[config.mk]
export PLATFORM = asap7
export DESIGN_NAME = mips_seq_alu
export DESIGN_NICKNAME = d
export VERILOG_FILES = /design/src/rtl/mips_pkg.sv /design/src/rtl/mips_seq_mult.sv /design/src/rtl/mips_seq_alu.sv
export SDC_FILE = /design/constraint.sdc
export NUM_CORES = 1
export LEC_CHECK = 0
export BUFFER_PORTS_ARGS = -buffer_cell BUFx3_ASAP7_75t_R
export CORE_UTILIZATION = 55
export CORNER = TC
export DETAILED_ROUTE_END_ITERATION = 10
export GPL_TIMING_DRIVEN = 0
export PLACE_DENSITY = 0.8
export SLEW_MARGIN = 30
export SYNTH_ARGS = -nofsm -noshare
export SYNTH_HDL_FRONTEND = slang
export SYNTH_SLANG_ARGS = --single-unit
[constraint.sdc]
# times in ps, capacitances in fF
create_clock -name clk -period 1650 [get_ports clk]
set_input_delay 165 -clock clk [delete_from_list [all_inputs] [get_ports clk]]
set_output_delay 165 -clock clk [all_outputs]
set_load 0.5 [all_outputs]
[src/rtl/mips_pkg.sv]
// Shared ALU constants: control codes, default datapath width and the
// sequencing states used by the multi-cycle ALU.
package mips_pkg;

    localparam int unsigned ALU_WIDTH = 32;

    localparam logic [3:0] ALU_ADD = 4'b0010;
    localparam logic [3:0] ALU_SUB = 4'b0011;
    localparam logic [3:0] ALU_MUL = 4'b0100;

    typedef enum logic [1:0] {
        ST_IDLE,
        ST_MUL,
        ST_FIX
    } alu_state_e;

endpackage

[src/rtl/mips_seq_mult.sv]
// Unsigned magnitude shift-add multiplier. One partial product per cycle;
// 'last' is high during the cycle whose clock edge adds the final partial
// product, so acc is complete in the following cycle.
module mips_seq_mult #(
    parameter int unsigned WIDTH = 32
) (
    input  logic                 clk,
    input  logic                 rst_n,
    input  logic                 start,
    input  logic [WIDTH-1:0]     mcand,
    input  logic [WIDTH-1:0]     mplier,
    output logic                 last,
    output logic [2*WIDTH-1:0]   acc
);

    localparam int unsigned CW = $clog2(WIDTH);

    logic                 run_q, run_d;
    logic [CW-1:0]        cnt_q, cnt_d;
    logic [2*WIDTH-1:0]   mcand_q, mcand_d;
    logic [WIDTH-1:0]     mplier_q, mplier_d;
    logic [2*WIDTH-1:0]   acc_q, acc_d;

    assign last = run_q && (cnt_q == CW'(WIDTH - 1));
    assign acc  = acc_q;

    // Next-state: load on start, otherwise one shift-add step per cycle while running
    always_comb begin
        run_d    = run_q;
        cnt_d    = cnt_q;
        mcand_d  = mcand_q;
        mplier_d = mplier_q;
        acc_d    = acc_q;
        if (start) begin
            run_d    = 1'b1;
            cnt_d    = '0;
            mcand_d  = {{WIDTH{1'b0}}, mcand};
            mplier_d = mplier;
            acc_d    = '0;
        end else if (run_q) begin
            // mcand_q already holds |a| << count, so this adds the shifted multiplicand
            if (mplier_q[0]) begin
                acc_d = acc_q + mcand_q;
            end
            mcand_d  = mcand_q << 1;
            mplier_d = mplier_q >> 1;
            cnt_d    = cnt_q + CW'(1);
            if (last) begin
                run_d = 1'b0;
            end
        end
    end

    // Multiplier state registers
    always_ff @(posedge clk or negedge rst_n) begin
        if (!rst_n) begin
            run_q    <= 1'b0;
            cnt_q    <= '0;
            mcand_q  <= '0;
            mplier_q <= '0;
            acc_q    <= '0;
        end else begin
            run_q    <= run_d;
            cnt_q    <= cnt_d;
            mcand_q  <= mcand_d;
            mplier_q <= mplier_d;
            acc_q    <= acc_d;
        end
    end

endmodule

[src/rtl/mips_seq_alu.sv]
// Sequential datapath ALU: single-cycle add/sub, iterative signed multiply
// into HI/LO, with a start/busy/done handshake for core stalling.
module mips_seq_alu
    import mips_pkg::*;
#(
    parameter int unsigned WIDTH = mips_pkg::ALU_WIDTH
) (
    input  logic             clk,
    input  logic             rst_n,
    input  logic             start,
    input  logic [3:0]       alu_control,
    input  logic [WIDTH-1:0] src_a,
    input  logic [WIDTH-1:0] src_b,
    output logic             busy,
    output logic             done,
    output logic [WIDTH-1:0] result,
    output logic             zero,
    output logic [WIDTH-1:0] hi,
    output logic [WIDTH-1:0] lo,
    output logic             illegal
);

    alu_state_e         state_q, state_d;
    logic               busy_q, busy_d;
    logic               done_q, done_d;
    logic               illegal_q, illegal_d;
    logic               zero_q, zero_d;
    logic               sign_q, sign_d;
    logic [WIDTH-1:0]   result_q, result_d;
    logic [WIDTH-1:0]   hi_q, hi_d;
    logic [WIDTH-1:0]   lo_q, lo_d;

    logic               mult_start;
    logic               mult_last;
    logic [2*WIDTH-1:0] mult_acc;
    logic [WIDTH-1:0]   abs_a, abs_b, sum, diff;
    logic [2*WIDTH-1:0] prod;

    // Operand magnitudes; the most-negative value maps to 2^(WIDTH-1) as unsigned
    always_comb begin
        abs_a = src_a[WIDTH-1] ? -src_a : src_a;
        abs_b = src_b[WIDTH-1] ? -src_b : src_b;
        sum   = src_a + src_b;
        diff  = src_a - src_b;
        prod  = sign_q ? -mult_acc : mult_acc;
    end

    mips_seq_mult #(
        .WIDTH (WIDTH)
    ) u_mult (
        .clk    (clk),
        .rst_n  (rst_n),
        .start  (mult_start),
        .mcand  (abs_a),
        .mplier (abs_b),
        .last   (mult_last),
        .acc    (mult_acc)
    );

    // Decode, sequencing and output update
    always_comb begin
        state_d    = state_q;
        busy_d     = busy_q;
        done_d     = 1'b0;
        illegal_d  = illegal_q;
        zero_d     = zero_q;
        sign_d     = sign_q;
        result_d   = result_q;
        hi_d       = hi_q;
        lo_d       = lo_q;
        mult_start = 1'b0;
        case (state_q)
            ST_IDLE: begin
                if (start) begin
                    illegal_d = 1'b0;
                    case (alu_control)
                        ALU_ADD: begin
                            result_d = sum;
                            zero_d   = (sum == '0);
                            done_d   = 1'b1;
                        end
                        ALU_SUB: begin
                            result_d = diff;
                            zero_d   = (diff == '0);
                            done_d   = 1'b1;
                        end
                        ALU_MUL: begin
                            sign_d     = src_a[WIDTH-1] ^ src_b[WIDTH-1];
                            mult_start = 1'b1;
                            busy_d     = 1'b1;
                            state_d    = ST_MUL;
                        end
                        default: begin
                            illegal_d = 1'b1;
                            done_d    = 1'b1;
                        end
                    endcase
                end
            end
            ST_MUL: begin
                if (mult_last) begin
                    state_d = ST_FIX;
                end
            end
            ST_FIX: begin
                {hi_d, lo_d} = prod;
                result_d     = prod[WIDTH-1:0];
                zero_d       = (prod == '0);
                done_d       = 1'b1;
                busy_d       = 1'b0;
                state_d      = ST_IDLE;
            end
            default: begin
                state_d = ST_IDLE;
                busy_d  = 1'b0;
            end
        endcase
    end

    // Registered FSM state and outputs
    always_ff @(posedge clk or negedge rst_n) begin
        if (!rst_n) begin
            state_q   <= ST_IDLE;
            busy_q    <= 1'b0;
            done_q    <= 1'b0;
            illegal_q <= 1'b0;
            zero_q    <= 1'b1;
            sign_q    <= 1'b0;
            result_q  <= '0;
            hi_q      <= '0;
            lo_q      <= '0;
        end else begin
            state_q   <= state_d;
            busy_q    <= busy_d;
            done_q    <= done_d;
            illegal_q <= illegal_d;
            zero_q    <= zero_d;
            sign_q    <= sign_d;
            result_q  <= result_d;
            hi_q      <= hi_d;
            lo_q      <= lo_d;
        end
    end

    assign busy    = busy_q;
    assign done    = done_q;
    assign illegal = illegal_q;
    assign zero    = zero_q;
    assign result  = result_q;
    assign hi      = hi_q;
    assign lo      = lo_q;

endmodule
==> impl_metrics.json, run 1 <==
{
  "status": "finished, final reports clean",
  "p_per_area_mw_per_mm2": 4358,
  "power.share.clock_pct": 8.3,
  "die_area_um2": 798.8,
  "worstReg2RegStart": "u_mult.acc[4]$_DFFE_PN0P_",
  "hold_path.startpoint": "u_mult.mplier_q[31]$_DFFE_PN0P_",
  "finalHoldWorstSlack_ps": 55.94,
  "slew_headroom_pct": 40.47,
  "hold_viol": 0,
  "worstMarginPinSlew_ps": 190.5,
  "overflow": 0,
  "io_pins": 171,
  "synth_ff_type": "DFFASRHQNx1",
  "hold_class": "register to register",
  "ys.warnings.count": 1,
  "cts_tree": "done",
  "p_seq_share_pct": 19.7,
  "drcViolationCount": 0,
  "sw_frac_of_total_pct": 42.41,
  "worst-setup-path-type": "input port to register",
  "ys_seq_area_share_pct": 26.88,
  "num_vias": 30031,
  "cts.reportedPaths.clkPinSlew_ps": 16,
  "p_switching_mw": 0.7736,
  "power_leakage_nw": 315.3,
  "gp_congestion": 0.6192,
  "synth.avg_cell_area_um2": 0.1257,
  "grt_pass1_wl_um": 14920,
  "crit_fanout": 8,
  "ctsResizeCount": 0,
  "startpoint": "src_a[0]",
  "wl_m2_um": 3353,
  "reg2regPathDepth": 13,
  "via_per_inst": 8.127,
  "cp-start-kind": "input port",
  "ys_ff_latch": 269,
  "min_path_cells": 1,
  "postRouteAntennaNets": 0,
  "clock_latency_ps": 94,
  "grt_start_max_net_pins": 99,
  "final_cells": 3695,
  "syn_inst": 3018,
  "report.final.slew_viol_count": 0,
  "initial_core_util_pct": 55.89,
  "required_ps": 1716,
  "crit_path_end_kind": "register",
  "period_share_pct": 40.48,
  "cts_setup_buffers": 0,
  "routedWlPerCell_um": 2.743,
  "drtIter0Drc": 847,
  "p_int_mw": 1.050,
  "rsz0062_at_grt": "no",
  "grt_usage_pct": 14.81,
  "final.setup.tns_ps": 0,
  "wl_m3_um": 5170,
  "final_nets": 3518,
  "hpwl_um": 8174,
  "fin_skew_ps": 11.67,
  "grt_pass1_vias": 25950,
  "dr_wl_m4_um": 1340,
  "final_cell_mix": "271 x AO21x1, 269 x DFFASRHQNx1, 269 x TIEHIx1",
  "cts_max_level": 1,
  "drt-total-wl_um": 10140,
  "core_um2": 678.8,
  "syn_area_um2": 379.4,
  "holdBufCountCts": 0,
  "synth_cell_type_count": 41,
  "cts.path.max_buffers": 3,
  "max_cap_viol_count": 0,
  "std_cell_rows": 96,
  "dpl.cell_count": 3664,
  "drive_gt1_share_pct": 43.02,
  "setup_violations": 0,
  "cts_buffers": 18,
  "peakVddDrop_uv": 2075,
  "die_w_um": 28.26,
  "drt-pass1-iter-count": 4,
  "io_buffers": 134,
  "areaGrowthSynthToFinish_pct": 10.33,
  "fin_util_pct": 61.66,
  "finalCriticalPeriod_ps": 667.9,
  "combPwrFrac_pct": 71.9,
  "critical_path_arrival_ps": 734,
  "die_y_um": 28.26,
  "layout_commonest_cell": "AO21x1",
  "cts_root_buf": "BUFx8",
  "fmax_mhz": 1497,
  "async_flop_share_pct": 100.0,
  "clkSinkCount": 269,
  "diodes": 0
}
-- layout make-up --
cell class,instances,area (µm²)
buffer,257,18.87
clock buffer,21,5.686
clock inverter,9,1.137
fill,3730,260.3
inverter,263,11.50
multi-input combinational,2228,247.0
sequential,269,102.0
tap,241,7.028
tie,269,11.77
timing repair buffer,138,13.62
-- metal layers --
metal | track usage, % | vias to the layer above | share of wire, %
M4 | 3.512 | 208 | 13
M5 | 2.264 | 4 | 2.6
M6 | 0 | 0 | 0.020
M2 | 34.28 | 16665 | 33
M7 | 0 | - | 0
M3 | 31.80 | 2283 | 51
M1 | - | 10871 | -
-- flip-flops by register name, indices dropped and copies added (netlist names), 2 cells and up --
name	cells
state_q	2
u_mult.mcand_q	64
u_mult.mplier_q	32
u_mult.cnt_q	5
hi	32
lo	32
result	32
u_mult.acc	64
-- through the flow --
step | power, mW | cell area [µm²] | setup slack (ps)
4_1_cts | 1.812 | 418.1 | 990.7
5_1_grt | 1.879 | 418.6 | 980.6
2_1_floorplan | 1.467 | 391.1 | 953.3
3_3_place_gp | 1.648 | 409.9 | 904.0
6_report | 1.824 | 418.6 | 982.1
3_5_place_dp | 1.661 | 411.3 | 900.5
-- power groups by stage --
stage          Clock (mW)  Combinational, mW  Sequential, mW
2_1_floorplan           0               1.11           0.355
3_3_place_gp            0               1.28           0.364
3_5_place_dp            0               1.30           0.364
4_1_cts             0.152               1.30           0.360
5_1_grt             0.158               1.36           0.364
6_report            0.152               1.31           0.360
-- cell families (layout without fill, tap and decap cells) --
family | count (synthesis) | count (layout) | synth area share, %
DFF | 269 | 269 | 26.88
buffers and inverters | 520 | 688 | 8.005
AOI/OAI and AO/OA | 797 | 797 | 23.27
xor gates and xnor gates | 348 | 348 | 14.71
other | 1 | 269 | 0.01153
adders and majority gates | 115 | 115 | 4.035
and+or+nand+nor | 968 | 968 | 23.09
-- Yosys cell counts, types with 69 or more instances --
| library cell | n | area (µm²) |
|---|---|---|
| AND2x2 | 220 | 19.25 |
| AND3x1 | 143 | 12.51 |
| AND4x1 | 69 | 7.042 |
| AO21x1 | 271 | 23.71 |
| BUFx2 | 253 | 18.44 |
| DFFASRHQNx1 | 269 | 102.0 |
| INVx1 | 263 | 11.50 |
| MAJx2 | 112 | 14.70 |
| NAND2x1 | 220 | 19.25 |
| OA211x2 | 141 | 16.45 |
| OA21x2 | 116 | 11.84 |
| OAI21x1 | 119 | 13.88 |
| OR2x2 | 86 | 7.523 |
| OR3x1 | 109 | 9.535 |
| XNOR2x2 | 207 | 33.20 |
| XOR2x2 | 141 | 22.61 |
-- worst max-delay path, cell delays in order --
cell	delay [ps]
BUFx3	22
OR3x1	35
OR3x1	41
OR5x1	62
OR5x1	67
OR5x1	62
OR5x1	63
OR4x1	54
OR4x1	47
OR2x2	30
OA21x2	26
XOR2x2	34
AO21x1	20
-- path summary, 6_finish.rpt --
check	to	slack [ps]
max in group asynchronous	hi[11]$_DFFE_PN0P_	1380
setup reg to reg	zero$_DFFE_PN1P_	1052
setup / recovery	u_mult.mcand_q[30]$_DFFE_PN0P_	982
hold reg to reg	u_mult.mplier_q[31]$_DFFE_PN0P_	56
min in group asynchronous	u_mult.mplier_q[10]$_DFFE_PN0P_	89
hold / removal	u_mult.mplier_q[31]$_DFFE_PN0P_	56
Note: power is estimated with default switching activity, not from simulation.
==> inputs of run 2 (changes only) <==
--- a/config.mk
+++ b/config.mk
@@ -10,7 +10,7 @@
 export CORNER = TC
 export DETAILED_ROUTE_END_ITERATION = 10
 export GPL_TIMING_DRIVEN = 0
-export PLACE_DENSITY = 0.8
+export PLACE_DENSITY = 0.83
 export SLEW_MARGIN = 30
 export SYNTH_ARGS = -nofsm -noshare
 export SYNTH_HDL_FRONTEND = slang
==> constraint.sdc (replaced) <==
# times in ps, capacitances in fF
create_clock -name clk -period 540 [get_ports clk]
set_input_delay 54 -clock clk [delete_from_list [all_inputs] [get_ports clk]]
set_output_delay 54 -clock clk [all_outputs]
set_load 0.5 [all_outputs]
==> run 2 against run 1 <==
Flip-flop and latch count unchanged. Final area up 0.35%. First-iteration DRC count down 15%. Largest cell class unchanged. Largest power group unchanged.
==> impl_metrics.json, run 2 (same netlist as run 1, synthesis figures left out) <==
{
  "status": "finished, final reports clean",
  "num_vias": 30399,
  "drt-total-wl_um": 10100,
  "final_cells": 3703,
  "crit_fanout": 8,
  "p_per_area_mw_per_mm2": 13300,
  "slowest_stage": "OR5x1",
  "fin_skew_ps": 12.16,
  "final_nets": 3525,
  "die_w_um": 28.26,
  "cts.path.max_buffers": 3,
  "clock_latency_ps": 92,
  "max_stage_delay_ps": 60,
  "grt_start_max_net_pins": 83,
  "areaGrowthSynthToFinish_pct": 10.72,
  "die_area_um2": 798.8,
  "min_path_cells": 3,
  "grt_pass1_vias": 26052,
  "worst-setup-path-type": "input port to register",
  "std_cell_rows": 96,
  "setup_violations": 0,
  "period_share_pct": 99.18,
  "cp_common_cell": "OR5x1",
  "grt_pass1_wl_um": 14750,
  "required_ps": 608,
  "critical_path_arrival_ps": 603,
  "final_cell_mix": "271 x AO21x1, 269 x DFFASRHQNx1, 269 x TIEHIx1",
  "worstReg2RegStart": "u_mult.acc[28]$_DFFE_PN0P_",
  "max_cap_viol_count": 0,
  "power_leakage_nw": 317.0,
  "rr_endpoint": "zero$_DFFE_PN1P_",
  "hold_class": "input port to register",
  "cts_buffers": 17,
  "fin_total_pwr_mw": 5.586,
  "core_um2": 678.8,
  "reg2regPathDepth": 13,
  "io_buffers": 134,
  "clkSinkCount": 269,
  "drive_gt1_share_pct": 43.44,
  "crit_path_end_kind": "register",
  "dpl.cell_count": 3664,
  "fillers": 3663,
  "hold_path.startpoint": "start",
  "hold_viol": 0,
  "drt-pass1-iter-count": 5,
  "io_pins": 171,
  "cts_max_level": 1,
  "grt_usage_pct": 14.63,
  "cts_tree": "done",
  "slew_headroom_pct": 57.55,
  "postRouteAntennaNets": 0,
  "diodes": 0,
  "worstMarginPinSlew_ps": 135.9,
  "initial_core_util_pct": 55.89,
  "rsz0062_at_grt": "no",
  "overflow": 0,
  "cp-start-kind": "input port",
  "finalCriticalPeriod_ps": 535.6,
  "r2r_setup_slack_ps": 6,
  "layout_commonest_cell": "AO21x1",
  "min_delay_worst_endpoint": "done$_DFF_PN0_",
  "pre_cts_ws_ps": -67.57,
  "drcViolationCount": 0,
  "via_per_inst": 8.209,
  "layout_setup_ws_ps": 4.436,
  "hpwl_um": 8151,
  "final.setup.tns_ps": 0,
  "cts_root_buf": "BUFx8",
  "finalHoldWorstSlack_ps": 2.978,
  "peakVddDrop_uv": 6192,
  "cp_cell_sequence": "BUFx2 -> BUFx6f -> OR3x1 -> OR3x1 -> OR5x1 -> OR5x1 -> OR5x1 -> OR5x1 -> OR4x1 -> OR4x1 -> OR2x2 -> OA21x2 -> XOR2x2 -> AO21x1",
  "routedWlPerCell_um": 2.729,
  "cts.reportedPaths.clkPinSlew_ps": 19,
  "report.final.slew_viol_count": 0,
  "drtIter0Drc": 720,
  "fmax_mhz": 1867,
  "gp_congestion": 0.6219,
  "die_y_um": 28.26
}
-- run 2: cell count changes in the layout (fill, tap and decap cells not counted), sizes merged --
cell,delta
BUF,+9
INV,-2
CKINVDC,+1
-- run 2: report_power, final --
group / switching, mW / total, mW / internal (mW)
combinational: 1.98 / 4.03 / 2.05
clock: 0.228 / 0.457 / 0.229
sequential: 0.161 / 1.10 / 0.940
-- run 2: worst max-delay path by stage --
stage / startpoint / end / slack (ps) / depth (start not counted)
6_report: src_a[0] / u_mult.mcand_q[30]$_DFFE_PN0P_ / 4 / 14
2_1_floorplan: src_a[0] / u_mult.mcand_q[30]$_DFFE_PN0P_ / 0.7 / 13
3_5_place_dp: src_b[1] / zero$_DFFE_PN1P_ / -68 / 16
4_1_cts: u_mult.acc[2]$_DFFE_PN0P_ / zero$_DFFE_PN1P_ / 2 / 14
5_1_grt: u_mult.acc[3]$_DFFE_PN0P_ / zero$_DFFE_PN1P_ / 0.8 / 13
3_3_place_gp: src_b[1] / zero$_DFFE_PN1P_ / -68 / 16
-- run 2: layer usage --
layer / share of wire [%] / track usage [%] / wire length [µm] / vias up
M6: 0.18 / 0 / 18 / 0
M7: 0 / 0 / 0 / -
M5: 3.0 / 2.454 / 299 / 12
M1: - / - / - / 10886
M2: 32 / 33.40 / 3232 / 16735
M4: 15 / 4.153 / 1466 / 267
M3: 50 / 31.11 / 5087 / 2499
-- run 2: metrics by stage --
| step | cell area (µm²) | util, % |
|---|---|---|
| 2_1_floorplan | 391.3 | - |
| 3_3_place_gp | 410.0 | 60.40 |
| 3_5_place_dp | 411.5 | 60.61 |
| 4_1_cts | 419.4 | 61.78 |
| 5_1_grt | 420.1 | 61.88 |
| 6_report | 420.1 | 61.88 |
-- run 2: what timing repair did --
item                                    4_1_cts  5_1_grt
endpoints found under the setup margin        1        2
setup buffers                                 1        3
pin swaps                                     2        2
endpoints found under the hold margin        59        0
hold buffers                                  5        0
-- run 2: cell type report --
type	instances	area [µm²]	area share, %
multi-input combinational	2228	247.6	58.93
tie	269	11.77	2.801
inverter	263	11.52	2.742
tap	241	7.028	1.673
clock inverter	8	1.210	0.2881
timing repair buffer	146	14.00	3.332
sequential	269	102.0	24.28
clock buffer	22	5.715	1.361
buffer	257	19.29	4.592
-- run 2: worst max-delay path, delay by kind of cell --
kind                   cells  cell delay (ps)
AND/OR/NAND/NOR            9              427
AO/OA/AOI/OAI              2               43
buffers and inverters      2               36
XOR/XNOR                   1               32
==> inputs of run 3 (changes only) <==
--- a/config.mk
+++ b/config.mk
@@ -5,6 +5,7 @@
 export SDC_FILE = /design/constraint.sdc
 export NUM_CORES = 1
 export LEC_CHECK = 0
+export ABC_AREA = 1
 export BUFFER_PORTS_ARGS = -buffer_cell BUFx3_ASAP7_75t_R
 export CORE_UTILIZATION = 55
 export CORNER = TC
==> run 3 against run 2 <==
Cell count increased by 13%. Sequential power decreased by 10%. Highest routed layer unchanged. Combinational power decreased by 33%. Setup slack improved by 86 ps. Register-to-register slack improved by 85 ps. Largest cell class unchanged. Final area increased by 7.6%.
==> impl_metrics.json, run 3 <==
{
  "status": "finished, final reports clean",
  "routedWlPerCell_um": 2.633,
  "worstMarginPinSlew_ps": 220.6,
  "ys.warnings.count": 1,
  "synth.most_common_cell": "INVx1",
  "power_leakage_nw": 352.2,
  "post-synth-top-area-fraction_pct": 24.78,
  "cts_max_level": 1,
  "hold_class": "input port to register",
  "cp_common_cell": "NAND2x1",
  "setup_violations": 0,
  "sw_frac_of_total_pct": 46.39,
  "die_y_um": 29.35,
  "final_cell_mix": "468 x INVx1, 389 x AO21x1, 378 x NOR2x1",
  "report.final.slew_viol_count": 0,
  "finalCriticalPeriod_ps": 449.1,
  "final_nets": 3998,
  "p_switching_mw": 1.940,
  "netlist_top_cells_area": "DFFASRHQNx1 25%, AO21x1 8.3%, XOR2x2 8.2%",
  "period_share_pct": 83.16,
  "clock_latency_ps": 92,
  "cts_root_buf": "BUFx8",
  "synth_cell_type_count": 49,
  "clkSinkCount": 269,
  "cts_tree": "done",
  "r2r_setup_slack_ps": 91,
  "via_per_inst": 7.740,
  "ys_seq_area_share_pct": 24.78,
  "crit_path_end_kind": "register",
  "cts_buffers": 18,
  "slowest_stage": "DFFASRHQNx1",
  "die_area_um2": 861.5,
  "grt_usage_pct": 15.16,
  "areaGrowthSynthToFinish_pct": 9.801,
  "grt_pass1_vias": 28610,
  "hpwl_um": 9459,
  "p_per_area_mw_per_mm2": 9257,
  "p_int_mw": 2.242,
  "io_buffers": 137,
  "power.share.clock_pct": 11.8,
  "drtIter0Drc": 625,
  "diodes": 0,
  "synth_ff_type": "DFFASRHQNx1",
  "cp-start-kind": "register",
  "async_flop_share_pct": 100.0,
  "ys_ff_latch": 269,
  "std_cell_rows": 101,
  "final.setup.tns_ps": 0,
  "cts_setup_buffers": 0,
  "drcViolationCount": 0,
  "grt_pass1_wl_um": 16280,
  "seq_area_um2": 102.0,
  "fmax_mhz": 2227,
  "drive_gt1_share_pct": 26.05,
  "placed_cell_area_um2": 443.6,
  "max_cap_viol_count": 0,
  "layout_commonest_cell": "INVx1",
  "core_um2": 745.1,
  "required_ps": 610,
  "worst-setup-path-type": "register to register",
  "num_vias": 32417,
  "drt-pass1-iter-count": 4,
  "min_delay_worst_endpoint": "u_mult.mplier_q[26]$_DFFE_PN0P_",
  "rsz0062_at_grt": "no",
  "p_seq_share_pct": 23.6,
  "critical_path_arrival_ps": 519,
  "syn_inst": 3490,
  "multi_input_area_um2": 274.0,
  "syn_area_um2": 411.4,
  "postRouteAntennaNets": 0,
  "crit_fanout": 5,
  "min_path_cells": 4,
  "yosys.area.top_type": "DFFASRHQNx1",
  "overflow": 0,
  "reg2regPathDepth": 15,
  "hold_path.startpoint": "src_b[26]",
  "cts.reportedPaths.clkPinSlew_ps": 18,
  "fin_area_um2": 451.8,
  "peakVddDrop_uv": 6823,
  "cts.path.max_buffers": 3,
  "rr_endpoint": "zero$_DFFE_PN1P_",
  "combPwrFrac_pct": 64.6,
  "cp_cell_sequence": "NAND2x1 -> NOR2x2 -> NAND2x1 -> OAI21x1 -> NAND2x2 -> NOR2x1 -> NAND2x1 -> XNOR2x2 -> NOR2x1 -> NAND2x1 -> NOR2x1 -> NAND2x1 -> NOR3x1 -> AOI21x1 -> AOI21x1",
  "io_pins": 171,
  "grt_start_max_net_pins": 97,
  "worstReg2RegStart": "u_mult.acc[0]$_DFFE_PN0P_",
  "hold_viol": 0,
  "initial_core_util_pct": 55.22,
  "fillers": 3949,
  "fin_skew_ps": 9.049,
  "synth.avg_cell_area_um2": 0.1179,
  "synth_common_cells": "468 x INVx1, 389 x AO21x1, 378 x NOR2x1, 316 x NAND2x1, 269 x DFFASRHQNx1",
  "gp_congestion": 0.6558,
  "slew_headroom_pct": 31.08,
  "max_stage_delay_ps": 80,
  "die_w_um": 29.35,
  "drt-total-wl_um": 11030
}
[run 3: worst max-delay path by stage]
stage                                          from          endpoint  slack (ps)
after floorplan                            src_a[0]  zero$_DFFE_PN1P_         143
after global placement                        rst_n  zero$_DFFE_PN1P_           5
after detailed placement                   src_a[0]  zero$_DFFE_PN1P_          83
after CTS                 u_mult.acc[0]$_DFFE_PN0P_  zero$_DFFE_PN1P_         100
after global routing      u_mult.acc[0]$_DFFE_PN0P_  zero$_DFFE_PN1P_          79
final                     u_mult.acc[0]$_DFFE_PN0P_  zero$_DFFE_PN1P_          91
[run 3: cells by family after synthesis]
kind of cell	share of synthesized area, %
flip-flops	24.78
other	0.01063
XOR/XNOR	10.35
buffers and inverters	8.604
adder cells (fa/ha/maj)	0.6591
AND/OR/NAND/NOR	27.32
AO/OA/AOI/OAI	28.27
[run 3: cell type report]
class / count / area share [%]
well taps: 253 / 1.633
plain buffers: 171 / 3.098
tie cells: 269 / 2.604
multi-input cells: 2568 / 60.66
clock buffers: 22 / 1.375
flip-flops and latches: 269 / 22.57
repair buffers: 146 / 2.995
clock inverters: 9 / 0.3292
inverters: 481 / 4.738
[run 3: critical path: cells and delay by family (launching register included)]
kind / cells / cell delay, ps
DFF: 1 / 80
and+or+nand+nor: 11 / 250
AOI/OAI and AO/OA: 3 / 52
xor gates and xnor gates: 1 / 42
[run 3: through the flow]
step	hold WS, ps	setup WS [ps]	utilization, %	cells	total power, mW
floorplan	27.33	142.8	-	3758	3.168
global placement	55.16	4.700	59.39	4148	3.632
detailed placement	55.81	82.65	59.53	4150	3.663
CTS	1.038	99.93	60.63	4188	4.152
global route	0.6001	79.11	60.63	4188	4.302
finish	5.546	90.92	60.63	4188	4.182
[run 3: what timing repair did]
item | CTS | global route
hold endpoints to repair | 81 | 0
hold buffers | 7 | 0
resized for setup | 0 | 0
[run 3: power groups by stage]
stage	logic [mW]	clock network (mW)	registers [mW]
detailed placement	2.67	0	0.993
global route	2.80	0.511	0.995
finish	2.70	0.494	0.985
floorplan	2.21	0	0.955
global placement	2.64	0	0.992
CTS	2.68	0.493	0.982
[run 3: routing by layer]
metal,global-route usage (%),routed length (µm),up-vias
M7,0,0,-
M6,0,1,0
M5,2.290,247,4
M4,4.703,1613,209
M3,33.12,5683,2548
M2,33.35,3483,17723
M1,-,-,11933
